==> config.mk <==
export PLATFORM = asap7
export DESIGN_NAME = ram16
export DESIGN_NICKNAME = d
export VERILOG_FILES = /design/src/rtl/ram16_pkg.sv /design/src/rtl/ram16_wr_counter.sv /design/src/rtl/ram16.sv
export SDC_FILE = /design/constraint.sdc
export NUM_CORES = 1
export LEC_CHECK = 0
export BUFFER_PORTS_ARGS = -buffer_cell BUFx3_ASAP7_75t_R
export CAP_MARGIN = 10
export CORE_ASPECT_RATIO = 1.5
export CORE_UTILIZATION = 30
export CORNER = BC
export DETAILED_ROUTE_END_ITERATION = 10
export PLACE_DENSITY = 0.53
export SYNTH_ARGS = -nofsm -noshare
export SYNTH_HDL_FRONTEND = slang
export SYNTH_SLANG_ARGS = --single-unit
==> constraint.sdc <==
# times in ps, capacitances in fF
create_clock -name CLK -period 350 [get_ports CLK]
set_input_delay 35 -clock CLK [delete_from_list [all_inputs] [get_ports CLK]]
set_output_delay 35 -clock CLK [all_outputs]
set_load 10 [all_outputs]
==> src/rtl/ram16_pkg.sv <==
// ram16_pkg: types and constants shared by the ram16 block.
//   DATA_WIDTH : width of one stored word
//   word_t     : one RAM word
package ram16_pkg;

    localparam int DATA_WIDTH = 16;

    typedef logic [DATA_WIDTH-1:0] word_t;

endpackage : ram16_pkg

==> src/rtl/ram16_wr_counter.sv <==
// ram16_wr_counter: counts accepted writes modulo 2^ADDR_WIDTH and emits a
// one-cycle FULL pulse after every 2^ADDR_WIDTH-th write.
// Ports:
//   CLK   : clock, rising edge
//   RST   : synchronous active-high reset (clears count and FULL)
//   WRITE : write accepted this edge
//   FULL  : registered pulse, high for the cycle after the wrapping write
module ram16_wr_counter #(
    parameter int ADDR_WIDTH = 3
) (
    input  logic CLK,
    input  logic RST,
    input  logic WRITE,
    output logic FULL
);

    // All-ones is DEPTH-1 for a power-of-two depth.
    localparam logic [ADDR_WIDTH-1:0] WCNT_LAST = '1;
    localparam logic [ADDR_WIDTH-1:0] WCNT_ONE  = ADDR_WIDTH'(1);

    logic [ADDR_WIDTH-1:0] wcnt_reg;
    logic                  full_reg;

    always_ff @(posedge CLK) begin
        if (RST) begin
            wcnt_reg <= '0;
            full_reg <= 1'b0;
        end else if (WRITE) begin
            if (wcnt_reg == WCNT_LAST) begin
                wcnt_reg <= '0;
                full_reg <= 1'b1;
            end else begin
                wcnt_reg <= wcnt_reg + WCNT_ONE;
                full_reg <= 1'b0;
            end
        end else begin
            // Idle and read cycles keep the count; only the pulse drops.
            full_reg <= 1'b0;
        end
    end

    assign FULL = full_reg;

endmodule : ram16_wr_counter

==> src/rtl/ram16.sv <==
// ram16: single-port 16-bit RAM of 2^ADDR_WIDTH words with a registered read
// port and a write-count monitor.
// Ports:
//   CLK   : clock, all state changes on the rising edge
//   RST   : synchronous active-high reset; clears every word, Do, FULL, count
//   READ  : read enable; Do <= RAM[A] at the edge
//   WRITE : write enable; RAM[A] <= Di at the edge
//   A     : word address shared by read and write
//   Di    : write data
//   Do    : registered read data, holds when READ=0
//   FULL  : one-cycle pulse after every DEPTH-th accepted write
module ram16
    import ram16_pkg::*;
#(
    parameter int ADDR_WIDTH = 3
) (
    input  logic                  CLK,
    input  logic                  RST,
    input  logic                  READ,
    input  logic                  WRITE,
    input  logic [ADDR_WIDTH-1:0] A,
    input  logic [15:0]           Di,
    output logic [15:0]           Do,
    output logic                  FULL
);

    localparam int DEPTH = 1 << ADDR_WIDTH;

    // Name is relied on by hierarchical memory dumps.
    word_t RAM [0:DEPTH-1];
    word_t do_reg;

    // Read and write share one edge; the non-blocking update makes a
    // same-address READ+WRITE return the old word (read-first).
    // The reset clear of every word means this maps to registers, not a
    // block RAM primitive.
    always_ff @(posedge CLK) begin
        if (RST) begin
            for (int i = 0; i < DEPTH; i++) begin
                RAM[i] <= '0;
            end
            do_reg <= '0;
        end else begin
            if (WRITE) begin
                RAM[A] <= Di;
            end
            if (READ) begin
                do_reg <= RAM[A];
            end
        end
    end

    assign Do = do_reg;

    ram16_wr_counter #(
        .ADDR_WIDTH (ADDR_WIDTH)
    ) u_wr_counter (
        .CLK   (CLK),
        .RST   (RST),
        .WRITE (WRITE),
        .FULL  (FULL)
    );

endmodule : ram16

* Yosys cells after proc, flatten, opt, wreduce, memory -nomap -nowiden *
Memories as Yosys holds them, arrays and structs flattened. A register that Yosys moved wholly into a read port is not among the register bits.
Cells that the tools add are included.
Widths: inputs -> output; s select.

cells by class
  reductions and logical operators = 2
  magnitude comparators = 0
  muxes and demuxes = 10
  $mul = 0
  divide/modulo/power cells = 0
  eq/ne operators = 1
  shift-type cells = 0
  bitwise gates (word level) = 1
  add/subtract/negate cells = 1

operators by type and width
  cell                 count
  $mux 16              1
  $reduce_or 16->1     1
  $mux 1               7
  $mux 3               2
  $add 3x1->3 const B  1
  $eq 3x3->1 const B   1
  $reduce_or 2->1      1
  $not 1->1            1

storage, ports and cells
  memory bits (writable) = 128
  bits in read-only memories = 0
  logic and storage cells = 18
  bits of input ports = 23
  bits in latches = 0
  memories kept = 1
  output and inout bits = 17
  bits in registers = 4

memories
  name  depth  bits a word  read ports  clocked after Yosys merged registers in  wr ports  line         RTL
  RAM   8      16           1           1                                        8         ram16.sv:30  word_t RAM [0:DEPTH-1];

* Longest topological paths before layout *
Gate-level depths: netlist of run 1.

  depth in word-level cells = 5
  depth in mapped cells = 7
  depth with buffers taken out = 4

* Modules after synthesis *
A second synthesis of run 1 with hierarchy kept.

second synthesis, totals
  cell total of the unflattened synthesis = 727
  area, all modules = 103.474 um^2

modules (own cells, without submodules)
  module            cells each  times used  area an instance (um^2)  seq. area each (um^2)
  ram16             709         1           100.923                  41.990
  ram16_wr_counter  18          1           2.552                    1.166

* Worst setup path before layout of run 1 *
OpenSTA, ideal clock, no wires.

  kind = input to register
  start = input port A[2]
  end = memory RAM[7][10] (netlist bit)
  path slack = 192.4 ps
  buffers on the path = 3
  data arrival time = 142.5 ps
  setup time = 15.0 ps
  stages = 7
  required time = 335.0 ps
  cells stage by stage = BUFx6f -> NAND2x2 -> OR4x1 -> BUFx3 -> BUFx6f -> OAI21x1 -> OA21x2

RTL lines
  what             line         RTL
  start, declared  ram16.sv:21  input logic [ADDR_WIDTH-1:0] A,
  end, declared    ram16.sv:30

==> results of run 1 <==
==> cells by family after synthesis <==
kind of cell           Yosys count  share of synthesized area [%]
XOR/XNOR                         2                          0.312
AND/OR/NAND/NOR                 82                           7.26
AO/OA/AOI/OAI                  385                           41.7
buffers and inverters           99                           8.74
flip-flops                     148                           42.0
==> power by group <==
part / switching [W] / internal [W] / total (W)
logic: 0.000101 / 0.0000769 / 0.000178
clock network: 0.000277 / 0.000576 / 0.000852
registers: 0.0000196 / 0.000678 / 0.000697
total: 0.000397 / 0.00133 / 0.00173
==> worst max-delay path, cell delays in order <==
cell and delay (ps):
BUFx3 28, INVx2 21, BUFx3 59, OAI21x1 15
AO222x2 34, OA21x2 17
==> per-stage QoR <==
step,utilization (%),worst slack [ps]
floorplan,-,192
global placement,31.1,96.3
detailed placement,31.1,102
CTS,33.6,167
global route,33.6,157
finish,33.6,155
==> worst paths after layout <==
check | from | to | slack [ps] | cells after the start
hold / removal | Di[9] | RAM[2][9] | 7 | 3
setup reg to reg | RAM[2][9] | Do[9] | 222 | 4
hold reg to reg | u_wr_counter.wcnt_reg[2] | u_wr_counter.FULL | 45 | 2
setup / recovery | A[0] | Do[9] | 155 | 6
==> cell type report <==
class	instances	area [um^2]	share of cell area (%)
multi-input cells	469	50.6	44.6
flip-flops and latches	148	43.2	38.0
clock buffers	31	7.30	6.43
repair buffers	71	6.27	5.52
well taps	166	4.84	4.26
inverters	30	1.34	1.18
==> routing by layer <==
layer,vias to the layer above,share of wire (%),wire [um]
M5,0,2.6,55
M2,3633,41,876
M3,162,52,1130
M1,2557,-,-
M7,-,0,0
M6,0,0,0
M4,31,4.1,89
==> cells in the final DEF, fill, tap and decap left out <==
cell type  synthesis  final
BUFx6f            18      5
BUFx8              0      1
INVx1             28     28
OR5x1              4      4
XOR2x2             1      1
AO21x1            16     16
BUFx4f             2      4
BUFx12             0      5
NAND2x1            7      7
AND3x1             1      1
BUFx16f            0     16
NAND2x2            1      1
NOR2x1             2      2
AO221x1            7      7
AO222x2            9      9
OR2x2             57     57
OAI21x1          186    186
OR3x1              2      2
OR4x1              4      4
BUFx3             18     50
AND2x4             1      1
OA21x2           160    160
XNOR2x2            1      1
OA211x2            7      7
AND2x2             3      3
DFFHQNx1         148    148
INVx2              2      2
BUFx2             26     21
==> results.py, run 1 <==
metrics = {
    "finish": {
        "diodes": 0,
        "n_fill_cell": 1544,
        "nets": 760,
        "largest_reg_flops": 128,
        "layout.cells.non_filler": 915,
        "drive_gt1_share_pct": 45.9,
        "syn2layout_area_growth_pct": 10.5,
        "stdcell_area_um2": 114,
    },
    "clock_network": {
        "cts_tree": "built",
        "cts_root_buf": "BUFx8",
        "path_clk_slew_ps": 10,
        "post_cts_resized": 0,
        "insertion_delay_ps": 60,
        "ctsLongestPathBuffers": 2,
        "numCtsBuffers": 17,
        "h-tree-depth": 4,
        "postCtsSetupBuffers": 0,
        "numClockSinks": 148,
        "ctsHoldBuffers": 16,
    },
    "logic_synthesis": {
        "synth_cell_types": 26,
        "yosysMostFrequentCell": "OAI21x1",
        "avgSynthCellArea_um2": 0.144,
        "netlist.area_leader.share_pct": 42.0,
        "synthArstFlopShare_pct": 0,
        "synthTopCellsByCount": "OAI21x1, OA21x2, DFFHQNx1, OR2x2, INVx1",
        "syn-cell-area_um2": 103,
        "synth.yosys.seq_area_share_pct": 42.0,
        "ys_ff_latch": 148,
        "post-synth-top-area-cell": "DFFHQNx1",
        "yosys_warnings": 1,
        "syn_inst": 716,
        "synth_nets": 739,
        "ys_top_cells_by_area": "DFFHQNx1, OAI21x1, OA21x2",
        "synth_flop_cell": "DFFHQNx1",
    },
    "die": {
        "initial_utilization_pct": 30.4,
        "die_width_um": 17.1,
        "ioPinCount": 40,
        "fp-row-count": 83,
        "coreArea_um2": 338,
        "die-area_um2": 422,
        "die_h_um": 24.7,
    },
    "global_routing": {
        "grt_use_m4_pct": 1.65,
        "grt_usage_pct": 6.34,
        "grt_pass1_vias": 5780,
        "grt_util_m2_pct": 13.8,
        "grt_pass1_wl_mm": 3.30,
        "grt_start_max_net_pins": 82,
        "grt_use_m3_pct": 13.3,
        "busiest_layer": "M2",
        "gr-total-overflow": 0,
    },
    "pwr": {
        "total_power_w": 0.00173,
        "power_leakage_nw": 74.7,
        "ir_drop_uv": 5740,
        "power.density_nw_per_um2": 15200,
    },
    "placed_design": {
        "dpl_cell_area_um2": 105,
        "placed_cells": 868,
        "routabilityCongestion": 0.536,
        "hpwl_mm": 1.40,
        "io_buffer_count": 39,
    },
    "timing": {
        "tightest_slew_ps": 212,
        "relSlewSlack_pct": 33.9,
        "fin_crit_ps": 195,
        "tns_ps": 0,
        "finalSetupViolCount": 0,
        "max_freq_mhz": 5120,
        "drv_slew": 0,
        "fin_skew_ps": 5.55,
        "hold_viol": 0,
        "whs_ps": 7.36,
        "rsz0062_at_grt": "false",
        "fin_crit_sh_pct": 55.8,
    },
    "route": {
        "drtIter0Drc": 89,
        "drc": 0,
        "wl_per_cell_um": 2.35,
        "ant_nets": 0,
        "via_count": 6383,
        "dr.pass1.iters": 3,
        "drt-total-wl_mm": 2.15,
        "avgViaCountPerCell": 6.98,
    },
    "critical_path": {
        "cp.arrival_ps": 244,
        "required_ps": 398,
        "worstPathMaxFanout": 43,
        "start_kind": "primary input",
        "worstSetupPathType": "primary input to flip-flop",
        "critPathCaptureType": "flip-flop",
    },
    "job": {
        "maxCapViolations": 0,
    },
    "run_status": {
        "status": "finished, final reports clean",
    },
    "min_path": {
        "holdCritPathClass": "primary input to flip-flop",
    },
}
Note: power is estimated with default switching activity, not from simulation.
==> run 2: changes to the inputs <==
==> constraint.sdc (replaced) <==
# times in ps, capacitances in fF
create_clock -name CLK -period 195 [get_ports CLK]
set_input_delay 19.5 -clock CLK [delete_from_list [all_inputs] [get_ports CLK]]
set_output_delay 19.5 -clock CLK [all_outputs]
set_load 10 [all_outputs]
==> run 2 against run 1 <==
Non-clock buffer count is 38 higher. Die area unchanged. Routed wire length up 5.9%. First-iteration DRC count shrank 29%. Sequential share of layout area decreased by 1.4 points. Design area is 3.7% higher. Count of clock-buffer cells in the layout decreased by 1. Worst setup slack worse by 110 ps. Clock skew decreased by 0.29 ps. Largest power group unchanged. Largest cell class unchanged.
==> results.py, run 2 (synthesis gave the netlist of run 1 again) <==
metrics = {
    "run_status": {
        "status": "finished, final reports clean",
    },
    "pwr": {
        "ir_drop_uv": 9640,
        "power_leakage_nw": 79.0,
        "total_power_w": 0.00329,
        "power.density_nw_per_um2": 28000,
    },
    "clock_network": {
        "cts_tree": "built",
        "insertion_delay_ps": 61,
        "ctsLongestPathBuffers": 2,
        "cts_root_buf": "BUFx8",
        "postCtsSetupBuffers": 0,
        "numCtsBuffers": 17,
        "ctsHoldBuffers": 34,
        "path_clk_slew_ps": 10,
        "post_cts_resized": 0,
        "h-tree-depth": 4,
        "numClockSinks": 148,
    },
    "timing": {
        "fin_skew_ps": 5.26,
        "max_freq_mhz": 6600,
        "hold_viol": 0,
        "fin_crit_sh_pct": 77.7,
        "drv_slew": 0,
        "fin_crit_ps": 151,
        "finalSetupViolCount": 0,
        "rsz0062_at_grt": "false",
        "tns_ps": 0,
        "tightest_slew_ps": 85.3,
        "relSlewSlack_pct": 73.3,
    },
    "finish": {
        "nets": 798,
        "layout_common_cells": "OAI21x1, OA21x2, DFFHQNx1, BUFx3, OR2x2",
        "largest_reg_flops": 128,
        "syn2layout_area_growth_pct": 14.6,
        "drive_gt1_share_pct": 48.6,
        "final_common_cell": "OAI21x1",
        "n_fill_cell": 1598,
        "diodes": 0,
    },
    "route": {
        "avgViaCountPerCell": 6.95,
        "drc": 0,
        "drtIter0Drc": 63,
        "drt-total-wl_mm": 2.28,
        "ant_nets": 0,
        "wl_per_cell_um": 2.38,
        "route.m4.wl_um": 106,
        "wl_m3_mm": 1.21,
        "via_count": 6633,
        "wl_m2_um": 903,
        "dr.pass1.iters": 3,
    },
    "critical_path": {
        "cp.arrival_ps": 132,
        "worstPathMaxFanout": 2,
        "required_ps": 176,
        "crit_chain": "INVx1, BUFx3",
        "critPathCaptureType": "output port",
        "critPathSlowestCell": "DFFHQNx1",
        "worstSetupPathType": "flip-flop to output port",
        "start_kind": "flip-flop",
        "startpoint": "Do[10]",
        "reg2reg_depth": 4,
        "r2r_slack_ps": 68,
        "timing.rr.start": "RAM[6][3]",
        "regToRegEndpoint": "Do[3]",
        "cp-endpoint": "Do[10]",
        "slowest_delay_ps": 34,
    },
    "global_routing": {
        "grt_pass1_vias": 6033,
        "grt_usage_pct": 6.71,
        "grt_pass1_wl_mm": 3.49,
        "gr-total-overflow": 0,
        "grt_start_max_net_pins": 46,
    },
    "placed_design": {
        "io_buffer_count": 39,
        "routabilityCongestion": 0.546,
        "hpwl_mm": 1.54,
    },
    "die": {
        "die_h_um": 24.7,
        "ioPinCount": 40,
        "coreArea_um2": 338,
        "die_width_um": 17.1,
        "fp-row-count": 83,
        "die-area_um2": 422,
        "initial_utilization_pct": 30.4,
    },
    "min_path": {
        "holdCritPathClass": "primary input to flip-flop",
    },
    "job": {
        "maxCapViolations": 0,
    },
}
## run 2: stage by stage
| step | area [um^2] | worst slack, ps | util, % | std cells | hold WS [ps] |
|---|---|---|---|---|---|
| floorplan | 103 | 52.9 | - | 716 | 25.1 |
| global placement | 107 | 27.8 | 31.7 | 888 | 42.6 |
| detailed placement | 107 | 26.6 | 31.7 | 888 | 42.4 |
| CTS | 118 | 36.7 | 34.9 | 954 | 0.512 |
| global route | 118 | 36.2 | 34.9 | 954 | 3.96 |
| finish | 118 | 43.5 | 34.9 | 954 | 6.32 |
## run 2: cell type report
cell class	count	area, um^2	area share (%)
clock buffers	30	8.12	6.90
clock inverters	2	0.146	0.124
inverters	30	1.34	1.14
multi-input cells	469	50.6	43.0
flip-flops and latches	148	43.2	36.7
well taps	166	4.84	4.11
repair buffers	109	9.51	8.07
## run 2: worst min-delay path by stage
stage	startpoint	end	cells past startpoint
6_report	Di[11]	RAM[4][11]	4
5_1_grt	WRITE	u_wr_counter.wcnt_reg[0]	4
4_1_cts	Di[9]	RAM[4][9]	4
3_5_place_dp	Di[9]	RAM[4][9]	2
3_3_place_gp	Di[9]	RAM[6][9]	2
2_1_floorplan	Di[0]	RAM[0][0]	1
## run 2: metal layers
metal  global-route usage (%)  share of wire [%]
M7                          0                  0
M6                          0                  0
M5                       2.17                2.6
M4                       1.71                4.7
M3                       14.4                 53
M2                       14.2                 40
## run 2: power by group
group,internal [W],switching (W)
logic,0.000148,0.000187
clock network,0.00118,0.000522
registers,0.00122,0.0000355
## run 2: worst max-delay path, delay by kind of cell (launching register included)
kind     cells  cell delay (ps)
flops        1               34
buf+inv      2               37
==> run 3: changes to the inputs <==
==> constraint.sdc (replaced) <==
# times in ps, capacitances in fF
create_clock -name CLK -period 152 [get_ports CLK]
set_input_delay 15.2 -clock CLK [delete_from_list [all_inputs] [get_ports CLK]]
set_output_delay 15.2 -clock CLK [all_outputs]
set_load 10 [all_outputs]
==> run 3 against run 2 <==
Sequential share of layout area shrank 1.0 points. Critical path depth is the same. Worst hold slack lost 4.8 ps. Clock skew grew 2.7 ps. Critical endpoint is now Do[13].
==> results.py, run 3 (synthesis gave the netlist of run 1 again) <==
metrics = {
    "clock_network": {
        "h-tree-depth": 4,
        "path_clk_slew_ps": 11,
        "cts_tree": "built",
        "numClockSinks": 148,
        "ctsLongestPathBuffers": 2,
        "postCtsSetupBuffers": 0,
        "cts_root_buf": "BUFx8",
        "insertion_delay_ps": 62,
        "numCtsBuffers": 17,
    },
    "placed_design": {
        "dpl_cell_area_um2": 111,
        "placed_cells": 914,
        "io_buffer_count": 39,
        "routabilityCongestion": 0.558,
        "hpwl_mm": 1.65,
    },
    "finish": {
        "stdcell_area_um2": 121,
        "final_common_cell": "OAI21x1",
        "syn2layout_area_growth_pct": 17.8,
        "multi_input_area_um2": 50.6,
        "drive_gt1_share_pct": 50.5,
        "largest_reg_flops": 128,
        "final_core_util_pct": 35.9,
        "layout_common_cells": "OAI21x1, OA21x2, DFFHQNx1, BUFx3, OR2x2",
        "n_fill_cell": 1560,
        "nets": 829,
        "diodes": 0,
        "seq_area_um2": 43.2,
        "layout.cells.non_filler": 985,
    },
    "timing": {
        "fin_crit_ps": 145,
        "tns_ps": 0,
        "fin_skew_ps": 7.92,
        "relSlewSlack_pct": 65.8,
        "drv_slew": 0,
        "fin_crit_sh_pct": 95.3,
        "tightest_slew_ps": 109,
        "finalSetupViolCount": 0,
        "max_freq_mhz": 6900,
        "whs_ps": 1.49,
        "rsz0062_at_grt": "false",
        "hold_viol": 0,
    },
    "min_path": {
        "whs_path_depth": 4,
        "holdPathEnd": "RAM[6][13]",
        "hp-start": "Di[13]",
        "holdCritPathClass": "primary input to flip-flop",
    },
    "global_routing": {
        "grt_pass1_vias": 6132,
        "grt_usage_pct": 6.81,
        "grt_pass1_wl_mm": 3.54,
        "gr-total-overflow": 0,
        "grt_start_max_net_pins": 41,
    },
    "die": {
        "ioPinCount": 40,
        "die_width_um": 17.1,
        "initial_utilization_pct": 30.4,
        "die-area_um2": 422,
        "die_h_um": 24.7,
        "coreArea_um2": 338,
        "fp-row-count": 83,
    },
    "route": {
        "ant_nets": 0,
        "avgViaCountPerCell": 6.81,
        "drt-total-wl_mm": 2.29,
        "via_count": 6710,
        "drc": 0,
        "drtIter0Drc": 96,
        "wl_per_cell_um": 2.33,
        "dr.pass1.iters": 4,
    },
    "critical_path": {
        "slowest_delay_ps": 34,
        "critPathSlowestCell": "DFFHQNx1",
        "worstPathMaxFanout": 2,
        "required_ps": 137,
        "reg2reg_depth": 4,
        "worstSetupPathType": "flip-flop to output port",
        "cp.arrival_ps": 130,
        "critPathTopFamily": "buffers and inverters",
        "crit_chain": "INVx1, BUFx3",
        "r2r_slack_ps": 26,
        "regToRegEndpoint": "Do[7]",
        "crit_buf_inv": 2,
        "start_kind": "flip-flop",
        "critPathCaptureType": "output port",
        "timing.rr.start": "RAM[6][7]",
    },
    "run_status": {
        "status": "finished, final reports clean",
    },
    "pwr": {
        "power_leakage_nw": 82.3,
        "power.density_nw_per_um2": 33700,
        "ir_drop_uv": 12700,
    },
    "job": {
        "maxCapViolations": 0,
    },
}
## run 3: cell types whose count changed in the layout (fill, tap and decap cells not counted)
cell    change
BUFx24      -1
BUFx4f      -2
BUFx6f     +19
INVx5       +2
BUFx2       +7
BUFx3       +6
## run 3: through the flow
step,total power [W],setup WS [ps]
finish,0.00408,7.18
global route,0.00418,1.16
CTS,0.00411,1.95
detailed placement,0.00209,-9.65
global placement,0.00209,-6.94
floorplan,0.00198,14.2
## run 3: worst reg2reg max path, stage delays in order (launching register included)
cell and delay (ps):
DFFHQNx1 41, OR2x2 19, OAI21x1 7, AO222x2 31
OA21x2 17
## run 3: metal layers
metal / vias to the layer above / GRT usage [%] / routed length [um] / share of wire, %
M1: 2696 / - / - / -
M2: 3785 / 14.6 / 914 / 40
M3: 188 / 14.6 / 1220 / 53
M4: 41 / 1.80 / 101 / 4.4
M5: 0 / 1.96 / 56 / 2.4
M6: 0 / 0 / 0 / 0
M7: - / 0 / 0 / 0
## run 3: where the power goes
group | internal, W | switching, W
registers | 0.00156 | 0.0000457
logic | 0.000220 | 0.000246
clock network | 0.00134 | 0.000673
total | 0.00312 | 0.000964
## run 3: worst max-delay path by stage
| stage | startpoint | end | slack (ps) | cells past startpoint |
|---|---|---|---|---|
| after CTS | Do[10] | Do[10] | 2 | 2 |
| after global routing | Do[10] | Do[10] | 1 | 2 |
| after global placement | A[0] | RAM[1][12] | -7 | 6 |
| after floorplan | A[2] | RAM[7][10] | 14 | 7 |
| after detailed placement | A[0] | RAM[1][3] | -10 | 6 |
| final | Do[13] | Do[13] | 7 | 2 |
## run 3: what timing repair did
action,in CTS,in global routing
hold buffers,37,2
endpoints found under the hold margin,129,7
resized for setup,0,4
endpoints found under the setup margin,0,2
## run 3: layout make-up
class	instances	share of cell area, %
Clock buffer	28	5.91
Clock inverter	4	0.289
Inverter	30	1.11
Multi-Input combinational cell	469	41.8
Sequential cell	148	35.6
Tap cell	166	4.00
Timing Repair Buffer	140	11.2
